===== config.mk =====
export PLATFORM = asap7
export DESIGN_NAME = serial_addsub_flat
export DESIGN_NICKNAME = d
export VERILOG_FILES = /design/src/rtl/serial_addsub_if.sv /design/src/rtl/serial_addsub.sv /design/src/flat_wrapper.sv
export SDC_FILE = /design/constraint.sdc
export NUM_CORES = 1
export LEC_CHECK = 0
export ABC_AREA = 1
export BUFFER_PORTS_ARGS = -buffer_cell BUFx2_ASAP7_75t_R
export CORE_ASPECT_RATIO = 0.6
export CORE_UTILIZATION = 60
export CORNER = BC
export DETAILED_ROUTE_END_ITERATION = 6
export GPL_ROUTABILITY_DRIVEN = 0
export PLACE_DENSITY = 0.84
export SKIP_LAST_GASP = 1
export SLEW_MARGIN = 20
export SYNTH_ARGS = -nofsm -noshare
export SYNTH_HDL_FRONTEND = slang
export SYNTH_SLANG_ARGS = --single-unit

===== constraint.sdc =====
# times in ps, capacitances in fF
create_clock -name clk -period 430 [get_ports clk]
set_input_delay 21.5 -clock clk [delete_from_list [all_inputs] [get_ports clk]]
set_output_delay 21.5 -clock clk [all_outputs]
set_load 5 [all_outputs]

===== src/rtl/serial_addsub_if.sv =====
// serial_addsub_if: start/done handshake, operands and result fields of the bit-serial adder/subtractor.
interface serial_addsub_if #(parameter int WIDTH = 8);
    logic             start;
    logic             sub;
    logic [WIDTH-1:0] a;
    logic [WIDTH-1:0] b;
    logic             busy;
    logic             done;
    logic [WIDTH-1:0] result;
    logic             carry_out;
    logic             overflow;
    modport master (output start, sub, a, b, input busy, done, result, carry_out, overflow);
    modport slave  (input start, sub, a, b, output busy, done, result, carry_out, overflow);
endinterface


===== src/rtl/serial_addsub.sv =====
// serial_addsub: bit-serial adder/subtractor, one full-adder cell and a carry register, LSB first.
module serial_addsub #(
    parameter int WIDTH = 8
) (
    input  logic            clk,
    input  logic            rst_n,
    serial_addsub_if.slave  bus
);
    localparam int CW = $clog2(WIDTH);
    typedef enum logic [1:0] {IDLE, SHIFT, DONE} state_t;
    state_t           state_q, state_d;
    logic [WIDTH-1:0] a_q, a_d, b_q, b_d, r_q, r_d, res_q, res_d;
    logic [CW-1:0]    cnt_q, cnt_d;
    logic             c_q, c_d, co_q, co_d, ov_q, ov_d;
    logic             s, maj, last;
    assign s    = a_q[0] ^ b_q[0] ^ c_q;
    assign maj  = (a_q[0] & b_q[0]) | (c_q & (a_q[0] ^ b_q[0]));
    assign last = cnt_q == CW'(WIDTH - 1);
    always_ff @(posedge clk or negedge rst_n) begin
        if (!rst_n) state_q <= IDLE;
        else        state_q <= state_d;
    end
    always_comb begin
        state_d = (state_q == IDLE)  ? (bus.start ? SHIFT : IDLE) :
                  (state_q == SHIFT) ? (last ? DONE : SHIFT) : IDLE;
    end
    always_comb begin
        bus.busy      = state_q == SHIFT;
        bus.done      = state_q == DONE;
        bus.result    = res_q;
        bus.carry_out = co_q;
        bus.overflow  = ov_q;
    end
    // Subtract is a + ~b + 1: invert B on load and seed the carry with sub.
    always_comb begin
        a_d   = a_q;
        b_d   = b_q;
        r_d   = r_q;
        c_d   = c_q;
        cnt_d = cnt_q;
        res_d = res_q;
        co_d  = co_q;
        ov_d  = ov_q;
        if (state_q == IDLE && bus.start) begin
            a_d   = bus.a;
            b_d   = bus.b ^ {WIDTH{bus.sub}};
            c_d   = bus.sub;
            cnt_d = '0;
        end else if (state_q == SHIFT) begin
            a_d   = a_q >> 1;
            b_d   = b_q >> 1;
            c_d   = maj;
            r_d   = {s, r_q[WIDTH-1:1]};
            cnt_d = cnt_q + 1'b1;
            if (last) begin
                res_d = r_d;
                co_d  = maj;
                ov_d  = c_q ^ maj;
            end
        end
    end
    always_ff @(posedge clk or negedge rst_n) begin
        if (!rst_n) begin
            a_q   <= '0;
            b_q   <= '0;
            r_q   <= '0;
            c_q   <= 1'b0;
            cnt_q <= '0;
            res_q <= '0;
            co_q  <= 1'b0;
            ov_q  <= 1'b0;
        end else begin
            a_q   <= a_d;
            b_q   <= b_d;
            r_q   <= r_d;
            c_q   <= c_d;
            cnt_q <= cnt_d;
            res_q <= res_d;
            co_q  <= co_d;
            ov_q  <= ov_d;
        end
    end
endmodule

===== src/flat_wrapper.sv =====
// flat-port wrapper written by rule: the top's interface ports become plain ports
module serial_addsub_flat 
#(
    parameter int WIDTH = 8
)
  (clk, rst_n, bus_start, bus_sub, bus_a, bus_b, bus_busy, bus_done, bus_result, bus_carry_out, bus_overflow);
  serial_addsub_if #(.WIDTH(WIDTH)) bus_i ();
  input  logic clk;
  input  logic rst_n;
  input wire logic [$bits(bus_i.start)-1:0] bus_start;
  input wire logic [$bits(bus_i.sub)-1:0] bus_sub;
  input wire logic [$bits(bus_i.a)-1:0] bus_a;
  input wire logic [$bits(bus_i.b)-1:0] bus_b;
  output wire logic [$bits(bus_i.busy)-1:0] bus_busy;
  output wire logic [$bits(bus_i.done)-1:0] bus_done;
  output wire logic [$bits(bus_i.result)-1:0] bus_result;
  output wire logic [$bits(bus_i.carry_out)-1:0] bus_carry_out;
  output wire logic [$bits(bus_i.overflow)-1:0] bus_overflow;
  assign bus_i.start = bus_start;
  assign bus_i.sub = bus_sub;
  assign bus_i.a = bus_a;
  assign bus_i.b = bus_b;
  assign bus_busy = bus_i.busy;
  assign bus_done = bus_i.done;
  assign bus_result = bus_i.result;
  assign bus_carry_out = bus_i.carry_out;
  assign bus_overflow = bus_i.overflow;
  serial_addsub #(.WIDTH(WIDTH)) u_core (.clk(clk), .rst_n(rst_n), .bus(bus_i));
endmodule

# Word level (Yosys, flattened, before mapping)
# Index checks and enable logic that the tools add are counted.
# op_classes
add_sub_neg	1
n_eq_ne	3
mux	12
bitwise_logic	8
n_reduce_logical	5
# op_table
cell	count
8-bit 2-to-1 mux	4
8-bit bitwise XOR	1
2-bit 2-to-1 mux	3
3-bit 2-to-1 mux	2
3-bit by 1-bit adder with 3-bit output, second input constant	1
3-bit == test, second input constant	1
1-bit 2-to-1 mux	3
3-bit AND reduction	1
1-bit bitwise XOR	3
1-bit bitwise AND	2
2-bit by 1-bit == test with 1-bit output, second input constant	1
2-bit == test, second input constant	1
2-bit logical NOT	1
2-bit AND reduction	1
2-bit nonzero test	1
1-bit logical AND	1
1-bit NOT	1
1-bit bitwise OR	1
# word_totals
regBits	40
in_bits	20
out_inout_bits	12
elab_cells	38

# Depth between registers and ports, before layout
# Gate-level depths: netlist of the first run.
# depth
ltp_word	5
ltp_mapped	7
ltp_nobuf	5

# Worst setup path before layout of the first run
# Ideal clock, no wire load.
# synth_timing
kind	register to register
start	register u_core.state_q[0]
end	register u_core.c_q
setup_time_ps	14.9
arrival_time_ps	145.6
required_time_ps	415.1
slack_ps	269.5
path_stages_with_launch	7
n_path_buf	2
synth_period_minus_slack_ps	160.5
cell_sequence	DFFASRHQNx1 -> BUFx12f -> INVx5 -> OAI21x1 -> BUFx6f -> NAND2x1 -> NAND2x2
# synth_between
elab_chain_len	3
word_cells_on_any_way	5
classes_between	1 x eq/ne; 1 x mux; 3 x reduce/logical
# synth_lines
element	line_no	rtl
start, declared	serial_addsub.sv:11	state_t state_q, state_d;
start signal, assigned	serial_addsub.sv:21	else state_q <= state_d;
2-bit logical NOT	serial_addsub.sv:44	if (state_q == IDLE && bus.start) begin
1-bit logical AND	serial_addsub.sv:44	
1-bit 2-to-1 mux or 2-bit nonzero test (tied branches)	n/a	
end signal, assigned	serial_addsub.sv:67	c_q <= 1'b0;
end signal, assigned	serial_addsub.sv:76	c_q <= c_d;
end, declared	serial_addsub.sv:14	logic c_q, c_d, co_q, co_d, ov_q, ov_d;
# Parallel ways exist; a longest one is shown, timed or not.
# A chain may end at the register's enable or synchronous reset.

# Worst setup path in the final report of the first run
# layout_timing
start	register u_core.state_q[0]
end	output bus_busy
# layout_between
elab_chain_len	1
# layout_lines
element	line_no	rtl
2-bit by 1-bit == test with 1-bit output	serial_addsub.sv:28	bus.busy = state_q == SHIFT;
end, declared	flat_wrapper.sv:14	output wire logic [$bits(bus_i.busy)-1:0] bus_busy;
# Every way passes these cells.

==> results.ini, run 1 <==
[run_status]
outcome=finished with violations
violations=negative hold slack

[floorplan]
die_w_um=11.48
coreArea_um2=51.03
start_util_pct=63.40
die_h_um=7.687
num_rows=20
dieArea_um2=88.24
io_pins=32

[timing]
tns_ps=0
slew_viol_final=0
finalClockSkew_ps=4.066
post-route-period-util_pct=66.53
setup_viol=0
holdWs_ps=-2.018
worst_slew_pin_slew_ps=132.4
fmax_mhz=3495
slew_headroom_pct=58.63
rsz0062_at_grt=false
fin_crit_ps=286.1
finalHoldViolations=2

[cells_and_area]
syn_to_final_growth_pct=16.90
design_area_um2=37.82
layout.nets=313
antenna_cells=0
fin_util_pct=74.11
final_common_cell=BUFx2
final_layout_size_suffix_gt1_share_pct=22.87
final_cell_mix=BUFx2 (46), NAND2x1 (43), DFFASRHQNx1 (39), TIEHIx1 (39), INVx1 (36)

[critical_path]
max_stage_delay_ps=84
r2r_slack_ps=170
cp_data_required_time_ps=409
cp-start-kind=flip-flop
crit_arrival_ps=265
slowest_stage=DFFASRHQNx1
end_kind=primary output
r2r_cells=5
path_class=reg2out
r2r_start=u_core.state_q[0]$_DFF_PN0_
rr_endpoint=u_core.state_q[0]$_DFF_PN0_
crit_fanout=21
path_cells=BUFx3 -> INVx5 -> NAND2x2 -> INVx2 -> BUFx2

[routing]
initialDrtViolationCount=15
routed_wl_um=490
drc=0
antenna_left=0
wl_per_cell_um=1.471
drt_pass1_iterations=2
avgViaCountPerCell=5.865
num_vias=1953

[grt]
grt_overflow=0
grt_usage_pct=7.403
grt_pass1_vias=1880
grt_max_degree=40
grt_first_pass_wirelength_um=827

[flow_run]
max_cap_viol_count=0

[yosys]
synth_area_leaders=DFFASRHQNx1 (46%), NAND2x1 (12%), NOR3x1 (7.9%), AOI21x1 (5.4%), INVx1 (4.9%)
ys_seq_area_share_pct=45.70
synth_top_area_share_pct=45.70
yosys_warnings=1
syn_area_um2=32.35
synth_top_area_cell=DFFASRHQNx1
yosys_register_bits=39
syn-mean-instance-area_um2=0.1498
synth.distinct_cells=25
synth_cells=216

[clock_tree]
cts_resized=0
root_buffer=BUFx2
cts_buffers=5
cts_buffer_depth=2
cts_max_level=2
clkTransAtPathRegs_ps=27
cts_tree=done
numClockSinks=39
insertion_delay_ps=40

[power]
irDropWorstVdd_v=0.006889
cellPowerDensity_nw_per_um2=17980
p_leak_nw=17.14

[placed_design]
dp_hpwl_um=375.6
place_area_um2=36.38
numPortBuffers=31

[min_path]
holdCritPathClass=in2async

## routing by layer
layer,wire length (µm),GRT usage (%),up-vias
M7,0,0,-
M6,0,0,0
M5,21,2.704,0
M4,52,2.873,22
M3,230,14.12,118
M2,185,16.83,1042
M1,-,-,771
## worst max-delay path, delay by kind of cell (launching register included)
kind / cells / cell delay, ps
DFF: 1 / 84
buffers and inverters: 4 / 97
and+or+nand+nor: 1 / 36
## cell usage after synthesis
cell type,number
AND3x1,1
AO21x1,7
AOI21x1,15
BUFx12f,1
BUFx2,3
BUFx3,2
BUFx4f,3
BUFx6f,1
DFFASRHQNx1,39
FAx1,1
INVx1,36
INVx2,2
INVx5,1
NAND2x1,43
NAND2x2,2
NAND3x1,4
NOR2x1,10
NOR2x2,1
NOR3x1,16
OA21x2,2
OAI21x1,12
OAI22x1,3
TIEHIx1,1
XNOR2x2,2
XOR2x2,8
## state kept, by name (all words and copies together), names as in the netlist
signal	count
u_core.bus.overflow	1
u_core.bus.result	8
u_core.a_q	8
u_core.state_q	2
u_core.r_q	7
u_core.c_q	1
u_core.b_q	8
u_core.bus.carry_out	1
u_core.cnt_q	3
## layout make-up
class	instances	area (µm²)
clock buffers	8	0.7873
fillers	260	13.21
inverters	39	1.793
multi-input cells	127	14.58
flip-flops and latches	39	14.78
well taps	40	1.166
tie cells	39	1.706
repair buffers	41	3.003
## what timing repair did
action | CTS | global route
hold buffers | 8 | 1
setup buffers | 0 | 0
hold endpoints to repair | 8 | 1
## cell families (layout without fill, tap and decap cells)
| group | Yosys count | after routing | synth area share [%] |
|---|---|---|---|
| simple gates | 77 | 77 | 25.87 |
| buf+inv | 49 | 88 | 9.103 |
| compound gates | 39 | 39 | 13.61 |
| flops | 39 | 39 | 45.70 |
| xor+xnor | 10 | 10 | 4.957 |
| fa+ha+maj | 1 | 1 | 0.6309 |
| other cells | 1 | 39 | 0.1352 |
## through the flow
| stage | setup slack, ps | power (mW) | cells | hold WS, ps |
|---|---|---|---|---|
| 4_1_cts | 145.1 | 0.6822 | 332 | 1.796 |
| 6_report | 143.9 | 0.6799 | 333 | -2.018 |
| 3_3_place_gp | 175.5 | 0.5932 | 316 | 35.73 |
| 2_1_floorplan | 269.5 | 0.5663 | 254 | 4.597 |
| 3_5_place_dp | 172.4 | 0.6007 | 316 | 35.94 |
| 5_1_grt | 132.6 | 0.7037 | 333 | 1.390 |
## report_power, final
group / total [mW] / switching [mW] / internal, mW / leakage (nW)
combinational: 0.340 / 0.214 / 0.126 / 12.3
sequential: 0.258 / 0.0543 / 0.203 / 4.27
clock: 0.0826 / 0.0431 / 0.0395 / 0.565
total: 0.680 / 0.311 / 0.369 / 17.1
## worst max path at each step
| stage | start | endpoint | slack, ps | cells after the start |
|---|---|---|---|---|
| final | u_core.state_q[0]$_DFF_PN0_ | bus_busy | 144 | 5 |
| after global placement | u_core.state_q[0]$_DFF_PN0_ | u_core.state_q[0]$_DFF_PN0_ | 175 | 5 |
| after detailed placement | u_core.state_q[0]$_DFF_PN0_ | u_core.state_q[0]$_DFF_PN0_ | 172 | 5 |
| after floorplan | u_core.state_q[0]$_DFF_PN0_ | u_core.c_q$_DFFE_PN0P_ | 270 | 6 |
| after global routing | u_core.state_q[0]$_DFF_PN0_ | bus_busy | 133 | 5 |
| after CTS | u_core.state_q[0]$_DFF_PN0_ | bus_busy | 145 | 5 |
Power figures use the tool's default switching activity.
==> inputs of run 2 (changes only) <==
--- a/config.mk
+++ b/config.mk
@@ -5,14 +5,14 @@
 export SDC_FILE = /design/constraint.sdc
 export NUM_CORES = 1
 export LEC_CHECK = 0
-export ABC_AREA = 1
+export ABC_AREA = 0
 export BUFFER_PORTS_ARGS = -buffer_cell BUFx2_ASAP7_75t_R
 export CORE_ASPECT_RATIO = 0.6
-export CORE_UTILIZATION = 60
+export CORE_UTILIZATION = 57
 export CORNER = BC
 export DETAILED_ROUTE_END_ITERATION = 6
 export GPL_ROUTABILITY_DRIVEN = 0
-export PLACE_DENSITY = 0.84
+export PLACE_DENSITY = 0.81
 export SKIP_LAST_GASP = 1
 export SLEW_MARGIN = 20
 export SYNTH_ARGS = -nofsm -noshare
==> constraint.sdc (replaced) <==
# times in ps, capacitances in fF
create_clock -name clk -period 280 [get_ports clk]
set_input_delay 14 -clock clk [delete_from_list [all_inputs] [get_ports clk]]
set_output_delay 14 -clock clk [all_outputs]
set_load 5 [all_outputs]
==> results.ini, run 2 <==
[power]
seqPwrFrac_pct=41.4  ; +3.5 points
cellPowerDensity_nw_per_um2=27750  ; +54%
p_leak_nw=15.27  ; -11%
combPwrFrac_pct=48.3  ; -1.7 points
p_int_mw=0.5666  ; +54%
irDropWorstVdd_v=0.007978  ; +16%
p_sw_share_pct=40.27  ; -5.5 points
clkPwrFrac_pct=10.3  ; -1.9 points
switchingPower_mw=0.3820  ; +23%

[yosys]
ys_seq_area_share_pct=51.81  ; +6.1 points
syn-mean-instance-area_um2=0.1630  ; +8.9%
synth_top_area_share_pct=51.81  ; +6.1 points
yosys_register_bits=39  ; unchanged
synth_ff_type=DFFASRHQNx1
syn_area_um2=28.53  ; -12%
synth_top_area_cell=DFFASRHQNx1
synth_area_leaders=DFFASRHQNx1 (52%), AO22x1 (6.4%), XNOR2x2 (5.1%), OA222x2 (4.3%), INVx1 (4.1%)
synthArstFlopShare_pct=100.0  ; unchanged
yosys_warnings=1  ; unchanged
synth_cells=175  ; -19%
synth.distinct_cells=28  ; +12%
yosysMostFrequentCell=DFFASRHQNx1
ys_top_cells_by_count=DFFASRHQNx1 (39), INVx1 (27), AO22x1 (14)

[critical_path]
path_buf_inv=2  ; -2
crit_arrival_ps=216  ; -49 ps
cp.depth=3  ; -2
path_class=reg2out
cp-start-kind=flip-flop
max_stage_delay_ps=80  ; -4 ps
critical-path-top-delay-family=flip-flops
slowest_stage=DFFASRHQNx1
r2r_cells=3  ; -2
end_kind=primary output
cp_data_required_time_ps=266  ; -142 ps
crit_fanout=19  ; -9.5%
path_cells=NAND2x2 -> INVx6 -> BUFx2

[grt]
grt_first_pass_wirelength_um=793  ; -4.1%
grt_usage_pct=7.375  ; -0.027 points
grt_pass1_vias=1728  ; -8.1%
grt_overflow=0  ; unchanged
grt_max_degree=40  ; unchanged

[placed_design]
dp_hpwl_um=336.2  ; -10%
numPortBuffers=31  ; unchanged
place_area_um2=32.88  ; -9.6%

[floorplan]
coreArea_um2=48.99  ; -4.0%
start_util_pct=58.24  ; -5.2 points
die_h_um=7.480  ; -2.7%
io_pins=32  ; unchanged
num_rows=20  ; unchanged
dieArea_um2=83.28  ; -5.6%
die_w_um=11.13  ; -3.0%

[flow_run]
max_cap_viol_count=0  ; unchanged

[timing]
slew_viol_final=0  ; unchanged
slew_headroom_pct=61.76  ; +3.1 points
fmax_mhz=4349
fin_crit_ps=229.9
setup_viol=0  ; unchanged
post-route-period-util_pct=82.12
tns_ps=0  ; unchanged
rsz0062_at_grt=false
holdWs_ps=4.003  ; +6.022 ps
finalClockSkew_ps=4.033  ; -0.03317 ps
finalHoldViolations=0  ; -2
worst_slew_pin_slew_ps=122.4  ; -10.02 ps

[clock_tree]
cts_buffers=5  ; unchanged
cts_resized=0  ; unchanged
cts_buffer_depth=2  ; unchanged
cts_max_level=2  ; unchanged
cts_tree=done
clkTransAtPathRegs_ps=27  ; about the same
insertion_delay_ps=39  ; about the same
numClockSinks=39  ; unchanged
root_buffer=BUFx2

[routing]
initialDrtViolationCount=29  ; +14
num_vias=1897  ; -2.9%
dr_wl_m4_um=61  ; +17%
routed_wl_um=474  ; -3.3%
drt_pass1_iterations=2  ; unchanged
drc=0  ; unchanged
wl_m2_um=179  ; -3.2%
wl_per_cell_um=1.601  ; +8.8%
avgViaCountPerCell=6.409  ; +9.3%
antenna_left=0  ; unchanged
wl_m3_um=218  ; -5.2%

[cells_and_area]
final_layout_size_suffix_gt1_share_pct=38.67  ; +16 points
final_common_cell=BUFx2
design_area_um2=34.19  ; -9.6%
fillers=251  ; -3.5%
syn_to_final_growth_pct=19.83
antenna_cells=0  ; unchanged
seqCellArea_um2=14.78  ; unchanged
layout.nets=277  ; -12%
final_cell_mix=BUFx2 (48), DFFASRHQNx1 (39), TIEHIx1 (39)
multi_input_area_um2=11.18  ; -23%

[run_status]
outcome=complete, no violations

[min_path]
holdCritPathClass=in2async

## run 2: cell types whose count changed after synthesis, sizes merged, moves of 7 or more
cell	change
NOR2	-9
OA21	+9
AO22	+14
OAI21	-11
XOR2	-8
AOI21	-7
NOR3	-16
NAND2	-33
AND3	+7
XNOR2	+7
OA222	+7
## run 2: area by class of cell
type,count,area share (%)
clock buffer,6,1.279
tie,39,4.989
timing repair buffer,43,9.211
multi-input combinational,94,32.71
clock inverter,1,0.2132
sequential,39,43.24
inverter,34,4.947
tap,40,3.412
## run 2: worst register-to-register path, delay by kind of cell, from the launching register on
| family | cells | stage delay (ps) |
|---|---|---|
| AND/OR/NAND/NOR | 1 | 49 |
| flip-flops | 1 | 81 |
| AO/OA/AOI/OAI | 2 | 54 |
## run 2: kinds of logic after synthesis
logic type	count (synthesis)	share of synthesized area, %
XOR/XNOR	9	5.059
buffers and inverters	41	8.840
adder cells (fa/ha/maj)	1	0.7154
AO/OA/AOI/OAI	56	24.27
other	1	0.1533
flip-flops	39	51.81
AND/OR/NAND/NOR	28	9.147
## run 2: routing by layer
layer  share of wire [%]  track usage, %  vias to the layer above
M1                     -               -                      711
M2                    38           17.98                     1025
M3                    46           13.18                      139
M4                    13           3.260                       22
M5                   3.2           2.229                        0
M6                     0               0                        0
M7                     0               0                        -
## run 2: stage by stage
stage	utilization, %	power, mW	setup slack, ps	instances
3_3_place_gp	67.11	0.8486	92.03	278
2_1_floorplan	-	0.7935	121.7	213
3_5_place_dp	67.11	0.8542	87.88	278
4_1_cts	69.79	0.9518	51.00	296
6_report	69.79	0.9486	50.07	296
5_1_grt	69.79	0.9821	43.05	296
## run 2: final timing paths
kind,slack [ps],to,startpoint
max,50,bus_busy,u_core.state_q[1]$_DFF_PN0_
min reg2reg,41,u_core.b_q[7]$_DFFE_PN0P_,u_core.b_q[7]$_DFFE_PN0P_
max in group asynchronous,249,u_core.bus.result[2]$_DFFE_PN0P_,rst_n
min in group clk,7,u_core.b_q[7]$_DFFE_PN0P_,bus_b[7]
min,4,u_core.a_q[2]$_DFFE_PN0P_,rst_n
max reg2reg,85,u_core.cnt_q[1]$_DFFE_PN0P_,u_core.state_q[1]$_DFF_PN0_
## run 2: timing repair
item,4_1_cts,5_1_grt
setup buffers,0,0
endpoints found under the hold margin,36,0
hold buffers,11,0
## run 2: power by group through the flow
stage / clock, mW / combinational [mW] / sequential, mW
global placement: 0 / 0.451 / 0.398
finish: 0.0974 / 0.458 / 0.393
detailed placement: 0 / 0.455 / 0.399
global route: 0.106 / 0.478 / 0.398
floorplan: 0 / 0.404 / 0.389
CTS: 0.0991 / 0.460 / 0.393
==> inputs of run 3 (changes only) <==
--- a/config.mk
+++ b/config.mk
@@ -5,14 +5,14 @@
 export SDC_FILE = /design/constraint.sdc
 export NUM_CORES = 1
 export LEC_CHECK = 0
-export ABC_AREA = 0
+export ABC_AREA = 1
 export BUFFER_PORTS_ARGS = -buffer_cell BUFx2_ASAP7_75t_R
 export CORE_ASPECT_RATIO = 0.6
-export CORE_UTILIZATION = 57
+export CORE_UTILIZATION = 52
 export CORNER = BC
 export DETAILED_ROUTE_END_ITERATION = 6
 export GPL_ROUTABILITY_DRIVEN = 0
-export PLACE_DENSITY = 0.81
+export PLACE_DENSITY = 0.77
 export SKIP_LAST_GASP = 1
 export SLEW_MARGIN = 20
 export SYNTH_ARGS = -nofsm -noshare
==> constraint.sdc (replaced) <==
# times in ps, capacitances in fF
create_clock -name clk -period 190 [get_ports clk]
set_input_delay 9.5 -clock clk [delete_from_list [all_inputs] [get_ports clk]]
set_output_delay 9.5 -clock clk [all_outputs]
set_load 5 [all_outputs]
==> results.ini, run 3 (synthesized netlist as in run 1, its figures left out) <==
[timing]
slew_headroom_pct=58.56  ; -3.2 points
slew_viol_final=0  ; unchanged
setup_viol=0  ; unchanged
post-route-period-util_pct=91.41
tns_ps=0  ; unchanged
fin_crit_ps=173.7
rsz0062_at_grt=false
fmax_mhz=5758
worst_slew_pin_slew_ps=132.6  ; +10.25 ps
finalHoldViolations=0  ; unchanged
finalClockSkew_ps=3.222  ; -0.8107 ps

[routing]
num_vias=2032  ; +7.1%
avgViaCountPerCell=5.567  ; -13%
wl_per_cell_um=1.340  ; -16%
routed_wl_um=489  ; +3.2%
initialDrtViolationCount=23  ; -21%
drt_pass1_iterations=2  ; unchanged
drc=0  ; unchanged
antenna_left=0  ; unchanged

[clock_tree]
insertion_delay_ps=37  ; -2 ps
cts_tree=done
cts_max_level=2  ; unchanged
cts_resized=0  ; unchanged
root_buffer=BUFx2
cts_buffers=5  ; unchanged
numClockSinks=39  ; unchanged
clkTransAtPathRegs_ps=23  ; -4 ps
cts_buffer_depth=2  ; unchanged

[cells_and_area]
syn_to_final_growth_pct=23.39
layout.nets=343  ; +24%
final_cell_mix=BUFx2 (66), NAND2x1 (43), DFFASRHQNx1 (39), TIEHIx1 (39), INVx1 (36)
final_common_cell=BUFx2
fillers=312  ; +24%
layout.cells.non_filler=365  ; +23%
final_layout_size_suffix_gt1_share_pct=29.60  ; -9.1 points
antenna_cells=0  ; unchanged

[critical_path]
cp_data_required_time_ps=181  ; -86 ps
path_class=reg2out
cp-start-kind=flip-flop
end_kind=primary output
max_stage_delay_ps=61  ; -19 ps
path_cells=INVx5 -> NAND2x2 -> INVx2 -> BUFx2
slowest_stage=DFFASRHQNx1
crit_arrival_ps=164  ; -52 ps
crit_fanout=5  ; -14

[power]
irDropWorstVdd_v=0.01844  ; +130%
p_leak_nw=18.70  ; +22%
cellPowerDensity_nw_per_um2=38380  ; +38%

[grt]
grt_overflow=0  ; unchanged
grt_usage_pct=6.409  ; -0.97 points
grt_first_pass_wirelength_um=821  ; +3.5%
grt_pass1_vias=1886  ; +9.1%
grt_max_degree=40  ; unchanged

[floorplan]
die_h_um=8.110  ; +8.4%
io_pins=32  ; unchanged
start_util_pct=53.65  ; -4.6 points
die_w_um=12.18  ; +9.4%
num_rows=22  ; +10%
coreArea_um2=60.30  ; +23%
dieArea_um2=98.80  ; +19%

[min_path]
holdCritPathClass=in2async

[flow_run]
max_cap_viol_count=0  ; unchanged

[run_status]
outcome=complete, no violations

[placed_design]
dp_cells=328  ; +18%
dp_hpwl_um=366.3  ; +9.0%
numPortBuffers=31  ; unchanged

-- run 3: worst paths after layout --
kind,start,slack [ps],to,cells past startpoint
max in group asynchronous,rst_n,157,u_core.r_q[6]$_DFFE_PN0P_,2
worst min-delay path,rst_n,0.9,u_core.bus.result[1]$_DFFE_PN0P_,2
worst max register to register,u_core.state_q[0]$_DFF_PN0_,29,u_core.a_q[6]$_DFFE_PN0P_,5
worst max-delay path,u_core.state_q[0]$_DFF_PN0_,16,bus_busy,4
min in group clk,bus_a[4],6,u_core.a_q[4]$_DFFE_PN0P_,5
worst min register to register,u_core.bus.result[4]$_DFFE_PN0P_,39,u_core.bus.result[4]$_DFFE_PN0P_,1
-- run 3: what timing repair did --
item	CTS	global route
setup endpoints to repair	0	1
hold buffers	22	7
setup buffers	0	2
endpoints found under the hold margin	49	7
-- run 3: worst max-delay path, delay by kind of cell, from the launching register on --
| family | cells | cell delay (ps) |
|---|---|---|
| buf+inv | 3 | 51 |
| flops | 1 | 61 |
| simple gates | 1 | 12 |
-- run 3: metrics by stage --
stage	area (µm²)	utilization (%)	total power, mW	worst slack [ps]	hold slack, ps
3_5_place_dp	37.19	61.68	1.391	30.74	23.89
5_1_grt	39.92	66.20	1.592	8.723	3.587
2_1_floorplan	34.02	-	1.282	29.53	-7.404
6_report	39.92	66.20	1.532	16.32	0.8869
4_1_cts	39.23	65.06	1.532	6.666	0.2841
3_3_place_gp	37.19	61.68	1.381	33.91	23.72
-- run 3: area by class of cell --
class | count | area [µm²] | share of cell area (%)
Tie cell | 39 | 1.706 | 4.273
Timing Repair Buffer | 71 | 5.336 | 13.37
Sequential cell | 39 | 14.78 | 37.03
Clock buffer | 6 | 0.4374 | 1.096
Inverter | 39 | 1.793 | 4.492
Multi-Input combinational cell | 127 | 14.58 | 36.52
Tap cell | 44 | 1.283 | 3.214
-- run 3: metal layers --
metal  vias to the layer above  wire (µm)  global-route usage (%)
M6                           0          0                       0
M5                           0         16                   1.951
M4                          19         51                   2.134
M3                          82        216                   11.35
M7                           -          0                       0
M2                        1102        205                   16.27
M1                         829          -                       -
-- run 3: power by group --
group | leakage [nW] | total [mW] | switching (mW) | internal, mW
clock network | 0.261 | 0.132 | 0.0891 | 0.0425
logic | 14.2 | 0.834 | 0.509 | 0.325
registers | 4.27 | 0.567 | 0.106 | 0.460
total | 18.7 | 1.53 | 0.705 | 0.828
